===== config.mk =====
export PLATFORM = asap7
export DESIGN_NAME = sipo_rx
export DESIGN_NICKNAME = d
export VERILOG_FILES = /design/src/rtl/sipo_pkg.sv /design/src/rtl/sipo_out_slot.sv /design/src/rtl/sipo_rx.sv
export SDC_FILE = /design/constraint.sdc
export NUM_CORES = 1
export LEC_CHECK = 0
export ABC_AREA = 1
export ABC_CLOCK_PERIOD_IN_PS = 160
export BUFFER_PORTS_ARGS = -buffer_cell BUFx2_ASAP7_75t_R
export CORE_MARGIN = 1
export CORE_UTILIZATION = 52
export CORNER = BC
export CTS_BUF_LIST = BUFx16f_ASAP7_75t_R
export DETAILED_ROUTE_END_ITERATION = 10
export PLACE_DENSITY = 0.78
export SYNTH_ARGS = -nofsm -noshare
export SYNTH_HDL_FRONTEND = slang
export SYNTH_SLANG_ARGS = --single-unit

===== constraint.sdc =====
# times in ps, capacitances in fF
create_clock -name clk -period 160 [get_ports clk]
set_clock_uncertainty 15 [all_clocks]
set_input_delay 16 -clock clk [delete_from_list [all_inputs] [get_ports clk]]
set_output_delay 16 -clock clk [all_outputs]
set_load 3 [all_outputs]

===== src/rtl/sipo_pkg.sv =====
// Shared definitions for the serial receive path (matches the PISO transmit side).
package sipo_pkg;

    // Default word length, shared with the 4-bit serializer.
    localparam int unsigned SIPO_WIDTH = 4;

    // The serializer shifts right and emits the LSB first.
    localparam bit LSB_FIRST = 1'b1;

    // Receiver framing state: no partial word, or a partial word in progress.
    typedef enum logic {
        IDLE  = 1'b0,
        SHIFT = 1'b1
    } rx_state_t;

endpackage


===== src/rtl/sipo_out_slot.sv =====
// Single-entry output register with valid/ready handshake and overrun detection.
// A loaded word is held stable until accepted; a load arriving while the slot is
// occupied and not being drained is dropped and reported with a one-cycle pulse.
module sipo_out_slot #(
    parameter int unsigned WIDTH = 4
) (
    input  logic             clk_i,
    input  logic             reset_i,
    input  logic             load_i,
    input  logic [WIDTH-1:0] data_i,
    input  logic             ready_i,
    output logic [WIDTH-1:0] data_o,
    output logic             valid_o,
    output logic             overrun_o
);

    logic [WIDTH-1:0] data_q, data_d;
    logic             valid_q, valid_d;
    logic             overrun_q, overrun_d;
    logic             free;

    // Next slot contents: accept a new word if empty or draining this cycle.
    always_comb begin
        data_d    = data_q;
        valid_d   = valid_q;
        overrun_d = 1'b0;
        free      = ~valid_q | ready_i;
        if (load_i && free) begin
            data_d  = data_i;
            valid_d = 1'b1;
        end else begin
            if (load_i) begin
                overrun_d = 1'b1;
            end
            if (valid_q && ready_i) begin
                valid_d = 1'b0;
            end
        end
    end

    // Slot registers with synchronous reset.
    always_ff @(posedge clk_i) begin
        if (reset_i) begin
            data_q    <= '0;
            valid_q   <= 1'b0;
            overrun_q <= 1'b0;
        end else begin
            data_q    <= data_d;
            valid_q   <= valid_d;
            overrun_q <= overrun_d;
        end
    end

    assign data_o    = data_q;
    assign valid_o   = valid_q;
    assign overrun_o = overrun_q;

endmodule


===== src/rtl/sipo_rx.sv =====
// Serial-in/parallel-out receiver: assembles WIDTH qualified serial bits (LSB
// first) into a word and hands it to a single-entry valid/ready output slot.
module sipo_rx
    import sipo_pkg::*;
#(
    parameter int unsigned WIDTH = SIPO_WIDTH,
    parameter int unsigned CNT_W = $clog2(WIDTH)
) (
    input  logic             clk,
    input  logic             reset,
    input  logic             si,
    input  logic             si_valid,
    input  logic             clear,
    output logic [WIDTH-1:0] po,
    output logic             po_valid,
    input  logic             po_ready,
    output logic             busy,
    output logic [CNT_W-1:0] bit_cnt,
    output logic             overrun
);

    localparam logic [CNT_W-1:0] LAST_BIT = CNT_W'(WIDTH - 1);

    rx_state_t        state_q, state_d;
    logic [CNT_W-1:0] cnt_q, cnt_d;
    logic [WIDTH-1:0] shreg_q, shreg_d;
    logic [WIDTH-1:0] word;
    logic             word_done;

    // Incoming bit lands at the MSB end so the first bit ends up in the LSB.
    assign word = LSB_FIRST ? {si, shreg_q[WIDTH-1:1]} : {shreg_q[WIDTH-2:0], si};

    // Framing: clear beats a same-cycle bit; the last bit wraps the counter.
    always_comb begin
        state_d   = state_q;
        cnt_d     = cnt_q;
        shreg_d   = shreg_q;
        word_done = 1'b0;
        if (clear) begin
            state_d = IDLE;
            cnt_d   = '0;
            shreg_d = '0;
        end else if (si_valid) begin
            shreg_d = word;
            if (cnt_q == LAST_BIT) begin
                state_d   = IDLE;
                cnt_d     = '0;
                word_done = 1'b1;
            end else begin
                state_d = SHIFT;
                cnt_d   = cnt_q + CNT_W'(1);
            end
        end
    end

    // Shift register, bit counter and state with synchronous reset.
    always_ff @(posedge clk) begin
        if (reset) begin
            state_q <= IDLE;
            cnt_q   <= '0;
            shreg_q <= '0;
        end else begin
            state_q <= state_d;
            cnt_q   <= cnt_d;
            shreg_q <= shreg_d;
        end
    end

    assign busy    = (state_q == SHIFT);
    assign bit_cnt = cnt_q;

    sipo_out_slot #(
        .WIDTH (WIDTH)
    ) u_slot (
        .clk_i     (clk),
        .reset_i   (reset),
        .load_i    (word_done),
        .data_i    (word),
        .ready_i   (po_ready),
        .data_o    (po),
        .valid_o   (po_valid),
        .overrun_o (overrun)
    );

endmodule


### Yosys cells after proc, flatten, opt, wreduce, memory -nomap -nowiden

Cells that the tools add are included.

* eq/ne operators: 1
* multiplexer cells: 8
* add/subtract/negate cells: 1
* bitwise gates (word level): 2
* reduce and logical (&&, ||, !) cells: 5

Operators by type and width (number)
* two-way mux 1 bit: 7
* OR reduction 2 bit: 2
* adder 2 x 1 -> 2 bit, second input constant: 1
* == test 2 bit, second input constant: 1
* logical AND 1 bit: 2
* two-way mux 2 bit: 1
* nonzero test 2 bit: 1
* NOT 1 bit: 1
* OR 1 bit: 1

* input bits: 6
* word-level logic and storage cells: 23
* output and inout bits: 9
* bits in registers: 13

### Longest topological paths before layout

Gate-level depths: netlist of the first run.

* depth in word-level cells: 6
* gate-level depth with buffers: 4
* mapped depth without buffers: 4

### By module

A second synthesis of the first run with hierarchy kept.

* cell total of the unflattened synthesis: 62
* area total of the unflattened synthesis: 8.063 µm²

Modules (own cells, without submodules)
* sipo_rx: area each 4.199 µm², cells each 33, times used 1
* sipo_out_slot: area each 3.864 µm², cells each 29, times used 1

### Least setup slack after synthesis of the first run

Ideal clock, no wire load.

* path kind: register -> register
* start point: register cnt_q[0] (netlist: bit_cnt[0])
* end point: register state_q (netlist: busy)
* slack: 22.2 ps
* path buffers: 0
* period minus slack after synthesis: 137.8 ps
* arrival: 107.6 ps
* cell stages (with the launch flop): 4
* required time: 129.8 ps
* cells stage by stage: DFFHQNx1 INVx4 NAND3x2 AND3x2

* word-level cells in the longest chain between the ends: 2

RTL lines
* from (decl): line sipo_rx.sv:25 `logic [CNT_W-1:0] cnt_q, cnt_d;`
* from (signal assigned): line sipo_rx.sv:64 `cnt_q <= cnt_d;`
* == test 2 bit: line sipo_rx.sv:45 `if (cnt_q == LAST_BIT) begin`
* two-way mux 1 bit: line sipo_rx.sv:45
* to (signal assigned): line sipo_rx.sv:63 `state_q <= state_d;`
* to (decl): line sipo_rx.sv:24 `rx_state_t state_q, state_d;`

Every way passes these cells.
A chain may end at the register's enable or synchronous reset.

### Final worst setup path of the first run

* start point: register cnt_q[0] (netlist: bit_cnt[0])
* end point: register u_slot.data_q[3] (netlist: u_slot.data_o[3])

* word-level cells in the longest chain between the ends: 5

RTL lines
* == test 2 bit: line sipo_rx.sv:45
* two-way mux 1 bit: line sipo_rx.sv:45
* two-way mux 1 bit: line sipo_rx.sv:43 `end else if (si_valid) begin`
* two-way mux 1 bit: line sipo_rx.sv:39 `if (clear) begin`
* logical AND 1 bit: line sipo_out_slot.sv:28 `if (load_i && free) begin`
* to (signal assigned): line sipo_out_slot.sv:48 `data_q <= data_d;`
* to (decl): line sipo_out_slot.sv:17 `logic [WIDTH-1:0] data_q, data_d;`

Every way passes these cells.

==> results.md, run 1 <==
- GRT Total Usage: 5.19%
- Inserted Diodes: 0
- Final period utilization: 91.2%
- CTS H-tree depth: 1
- M3 wire len: 58 um
- Die area: 36.7 um^2
- Fin nets: 89
- Max Root-Sink Buffers: 2
- Routed Antenna Nets: 0
- Crit path launch type: flip-flop
- DRC Markers: 0
- # setup viols final: 0
- Fmax: 6.86 GHz
- Core Region: 15.1 um^2
- CTS root buf: BUFx16f
- Power density over cell area: 31900 nW/um^2
- I/O pin cnt: 15
- Netlist cell types: 20
- Flop2flop setup slack: 14 ps
- Ranking of synthesized cells by area: DFFHQNx1 41%, OA21x2 9.5%, NAND3x1 7.5%, AOI21x1 6.8%, OAI21x1 6.8%
- Slowest Stage Delay on Critical Path: 53 ps
- Total power: 366 uW
- Post-Synthesis Cell Area: 8.56 um^2
- Leak: 7.07 nW
- Slew @ Worst Pin: 45.7 ps
- DRT iter0 DRCs: 4
- TritonCTS Buffers: 3
- Rows: 14
- Mean post-synth cell area: 0.140 um^2
- IO Port Bufs: 14
- GRT overflow: 0
- Worst skew pair latency: 27 ps
- Commonest non-fill, non-tap cell in the layout: BUFx2
- Router iterations before antenna repair: 2
- Sequential element share of the synthesized area: 40.9%
- #FFs+latches synth: 12
- Arrival @ worst endpoint: 148 ps
- Vias in the first global route: 554
- CTS Sinks: 12
- Area Growth Syn to Fin: 34.4%
- Design area: 11.5 um^2
- Hold crit path type: in -> reg
- Peak VDD IR: 8780 uV
- Clock-pin slew on the worst setup and hold paths: 6 ps
- Initial Util: 56.7%
- Crit-path max FO: 6
- Setup Slack @ Placement: 21.9 ps
- Worst setup margin: 14.2 ps
- Placed insts: 102
- Crit path capture type: flip-flop
- Worst setup path class: reg -> reg
- Final WL: 133 um
- Mapped Cells: 61
- Share of layout cells above drive strength 1: 48.1%
- Most frequent cells in the layout: 18 x BUFx2, 12 x INVx1, 12 x DFFHQNx1
- Gpl congestion: 0.498
- Vias/cell: 5.17
- Min Tclk post-route: 146 ps
- Maxcap violations: 0
- HPWL Detailed: 102 um
- Fill count: 75
- Family with the most delay on the worst path: flip-flops
- Pins Over Slew Limit: 0
- Status: finished, final reports clean
- Post-CTS Setup Bufs: 0
- Hold-fix buffers, CTS: 4
- Wire length of the first global-routing pass: 229 um
- Largest net degree at the start of global routing: 9
- Placed cell areas: 10.2 um^2
- CP bufs+invs: 2
- Critical Path, Cell by Cell: INVx4, NAND3x2, OAI21x1, AOI21x1, BUFx2
- Die Wd: 6.06 um
- Fin. Hold Viols: 0
- Slowest CP cell: DFFHQNx1
- PostCTS Resize Cnt: 0
- Die Height: 6.06 um
- Post-synth top area share: 40.9%
- RSZ-0062 raised after global routing: no
- DR WL/cell: 1.22 um
- CTS tree: built
- Routed wire length on M4: 14 um
- Synth Net Count: 67
- Finished Layout Cells: 109
- Req. time, crit path: 162 ps
- WL M2: 51 um
- Total Neg Setup Slack: 0 ps
- Post-synth top area cell: DFFHQNx1
- Synth warnings: 1
- Max_slew headroom: 85.7%
- Vias: 563
## worst reg2reg max path, stage delays in order (launching register included)
cell and delay [ps]:
DFFHQNx1 53, INVx4 12, NAND3x2 21, OAI21x1 12
AOI21x1 8, BUFx2 14
## metal layers
metal,global-route usage [%],vias up,part of all wire (%)
M4,2.74,13,11
M1,-,234,-
M5,3.31,0,6.0
M6,0,0,0
M2,10.1,286,38
M7,0,-,0
M3,9.60,30,44
## Yosys cell counts, drive strengths merged
cell type,count
AND3,3
AO21,1
AO22,1
AOI21,5
BUF,1
DFFHQN,12
INV,16
NAND2,1
NAND3,5
NOR2,2
NOR3,1
OA21,8
OAI21,5
## cell families after synthesis
group	count (synthesis)	synth area share, %
DFF	12	40.9
buffers and inverters	17	11.8
AOI/OAI and AO/OA	20	25.9
and+or+nand+nor	12	21.5
## state kept, by name, summed over array words and instances (netlist names)
signal and count:
u_slot.data_o 4, shreg_q 3, bit_cnt 2, busy 1, u_slot.overrun_o 1, u_slot.valid_o 1
## power breakdown
part | switching, mW | internal (mW)
Clock | 0.0504 | 0.170
Sequential | 0.00201 | 0.117
Combinational | 0.0161 | 0.0103
Total | 0.0684 | 0.298
## through the flow
step	hold slack (ps)	utilization, %
floorplan	6.12	-
global placement	17.1	67.9
detailed placement	17.1	67.9
CTS	0.107	76.2
global route	1.66	76.2
finish	0.0905	76.2
## cell type report
cell class | count | area, um^2 | area share, %
flip-flops and latches | 12 | 3.50 | 30.4
inverters | 16 | 0.860 | 7.48
multi-input cells | 32 | 4.05 | 35.2
clock buffers | 3 | 0.962 | 8.37
well taps | 28 | 0.816 | 7.10
repair buffers | 18 | 1.31 | 11.4
## worst paths after layout
path,to,from,cells after the start
hold reg to reg,u_slot.data_o[1],u_slot.data_o[1],3
setup reg to reg,u_slot.data_o[3],bit_cnt[0],5
hold / removal,u_slot.data_o[2],reset,3
setup / recovery,u_slot.data_o[3],bit_cnt[0],5
No activity file was read; power rests on OpenSTA's default activity.
==> run 2: changes to the inputs <==
--- a/config.mk
+++ b/config.mk
@@ -7,13 +7,13 @@
 export LEC_CHECK = 0
 export ABC_AREA = 1
 export ABC_CLOCK_PERIOD_IN_PS = 160
-export BUFFER_PORTS_ARGS = -buffer_cell BUFx2_ASAP7_75t_R
-export CORE_MARGIN = 1
-export CORE_UTILIZATION = 52
+export CORE_AREA = 1 1 5.1 5.3
 export CORNER = BC
 export CTS_BUF_LIST = BUFx16f_ASAP7_75t_R
 export DETAILED_ROUTE_END_ITERATION = 10
-export PLACE_DENSITY = 0.78
+export DIE_AREA = 0 0 6.1 6.3
+export DONT_BUFFER_PORTS = 1
+export PLACE_DENSITY = 0.7
 export SYNTH_ARGS = -nofsm -noshare
 export SYNTH_HDL_FRONTEND = slang
 export SYNTH_SLANG_ARGS = --single-unit
==> results.md, run 2 (same netlist as run 1, synthesis figures left out) <==
- Req. time, crit path: 162 ps
- DR WL/cell: 1.25 um
- Total Neg Setup Slack: 0 ps
- Worst skew pair latency: 27 ps
- CTS Sinks: 12
- Slowest CP cell: DFFHQNx1
- Gpl congestion: 0.484
- Fin. Hold Viols: 0
- Peak VDD IR: 10200 uV
- Routed wire length on M4: 16 um
- Cell Int Power: 297 uW
- Leak: 6.84 nW
- Worst setup path class: reg -> reg
- Post-CTS Setup Bufs: 0
- CTS tree: built
- GRT Total Usage: 4.72%
- Share of layout cells above drive strength 1: 44.7%
- HPWL Detailed: 94.1 um
- Arrival @ worst endpoint: 152 ps
- Design area: 11.2 um^2
- Core Region: 16.4 um^2
- DRT iter0 DRCs: 0
- Crit path launch type: flip-flop
- Reg power frac: 32.5%
- M3 wire len: 59 um
- Commonest non-fill, non-tap cell in the layout: BUFx2
- Vias: 564
- WL M2: 47 um
- Switching pwr: 69.2 uW
- Wire length of the first global-routing pass: 222 um
- Placed cell areas: 9.29 um^2
- Largest net degree at the start of global routing: 9
- CP bufs+invs: 2
- CTS H-tree depth: 1
- M2 usage: 9.28%
- Slowest Stage Delay on Critical Path: 52 ps
- TritonCTS Buffers: 3
- Switching Share: 18.9%
- Footprint of the multi-input gates: 4.05 um^2
- Family with the most delay on the worst path: flip-flops
- RSZ-0062 raised after global routing: no
- Pins Over Slew Limit: 0
- DRC Markers: 0
- # setup viols final: 0
- Min Hold Slack: 0.586 ps
- Power density over cell area: 32700 nW/um^2
- Final WL: 132 um
- PostCTS Resize Cnt: 0
- Rows: 15
- Routed Antenna Nets: 0
- M3 Usage GRT: 8.46%
- Vias/cell: 5.32
- Max_slew headroom: 86.2%
- Router iterations before antenna repair: 1
- Die Wd: 6.10 um
- Crit path capture type: flip-flop
- Crit-path max FO: 6
- GRT Max-Usage Layer: M2
- Area Growth Syn to Fin: 30.8%
- Critical Path, Cell by Cell: INVx4, NAND3x2, OAI21x1, AOI21x1, BUFx2
- Die Height: 6.30 um
- Clock share of power: 60.7%
- Initial Util: 52.2%
- Die area: 38.4 um^2
- I/O pin cnt: 15
- Status: finished, final reports clean
- Comb pwr share: 6.8%
- Vias in the first global route: 545
- Clock-pin slew on the worst setup and hold paths: 6 ps
- Total power: 366 uW
- Hold crit path type: in -> reg
- IO Port Bufs: 0
- FF/Latch Area: 3.50 um^2
- Slew @ Worst Pin: 44.1 ps
- Fill count: 78
- Min Tclk post-route: 150 ps
- Most frequent cells in the layout: 13 x BUFx2, 12 x INVx1, 12 x DFFHQNx1
- Inserted Diodes: 0
- Final period utilization: 93.6%
- GR Util M4: 2.87%
- GRT overflow: 0
- Fin nets: 84
- Maxcap violations: 0
- Fmax: 6.68 GHz
- CTS root buf: BUFx16f
- Number of flip-flops under the largest register name: 4
- Max Root-Sink Buffers: 2
## run 2: cell count changes in the layout (fill, tap and decap cells not counted), sizes merged
cell  before  now
BUF       21   16
## run 2: worst min-delay path, stage by stage
cell	delay [ps]
BUFx2	10
BUFx2	18
AOI21x1	8
## run 2: area by class of cell
cell class	instances	share of cell area [%]
Timing Repair Buffer	13	8.46
Multi-Input combinational cell	32	36.2
Inverter	16	7.68
Tap cell	30	7.81
Sequential cell	12	31.3
Clock buffer	3	8.59
## run 2: path summary, 6_finish.rpt
check / from / endpoint / slack (ps) / cells after the start
min: reset / u_slot.data_o[2] / 0.6 / 3
max: bit_cnt[0] / u_slot.data_o[1] / 10 / 5
max reg2reg: bit_cnt[0] / u_slot.data_o[1] / 10 / 5
min reg2reg: busy / busy / 32 / 2
## run 2: routing by layer
metal,up-vias,part of all wire [%]
M3,36,45
M1,224,-
M5,0,6.1
M4,12,12
M7,-,0
M6,0,0
M2,292,36
## run 2: metrics by stage
step	utilization, %	instances	setup WS, ps
floorplan	-	61	22.2
global placement	56.6	90	19.7
detailed placement	56.6	90	18.5
CTS	68.3	106	11.3
global route	68.3	106	6.93
finish	68.3	106	10.2
## run 2: repair_timing
action	CTS	global route
hold buffers	13	0
endpoints found under the setup margin	0	0
hold endpoints to repair	12	0
## run 2: power by group through the flow
stage	clock network (mW)	registers, mW	logic [mW]
2_1_floorplan	0	0.121	0.0177
3_3_place_gp	0	0.121	0.0160
3_5_place_dp	0	0.121	0.0161
4_1_cts	0.221	0.119	0.0249
5_1_grt	0.226	0.119	0.0258
6_report	0.222	0.119	0.0247
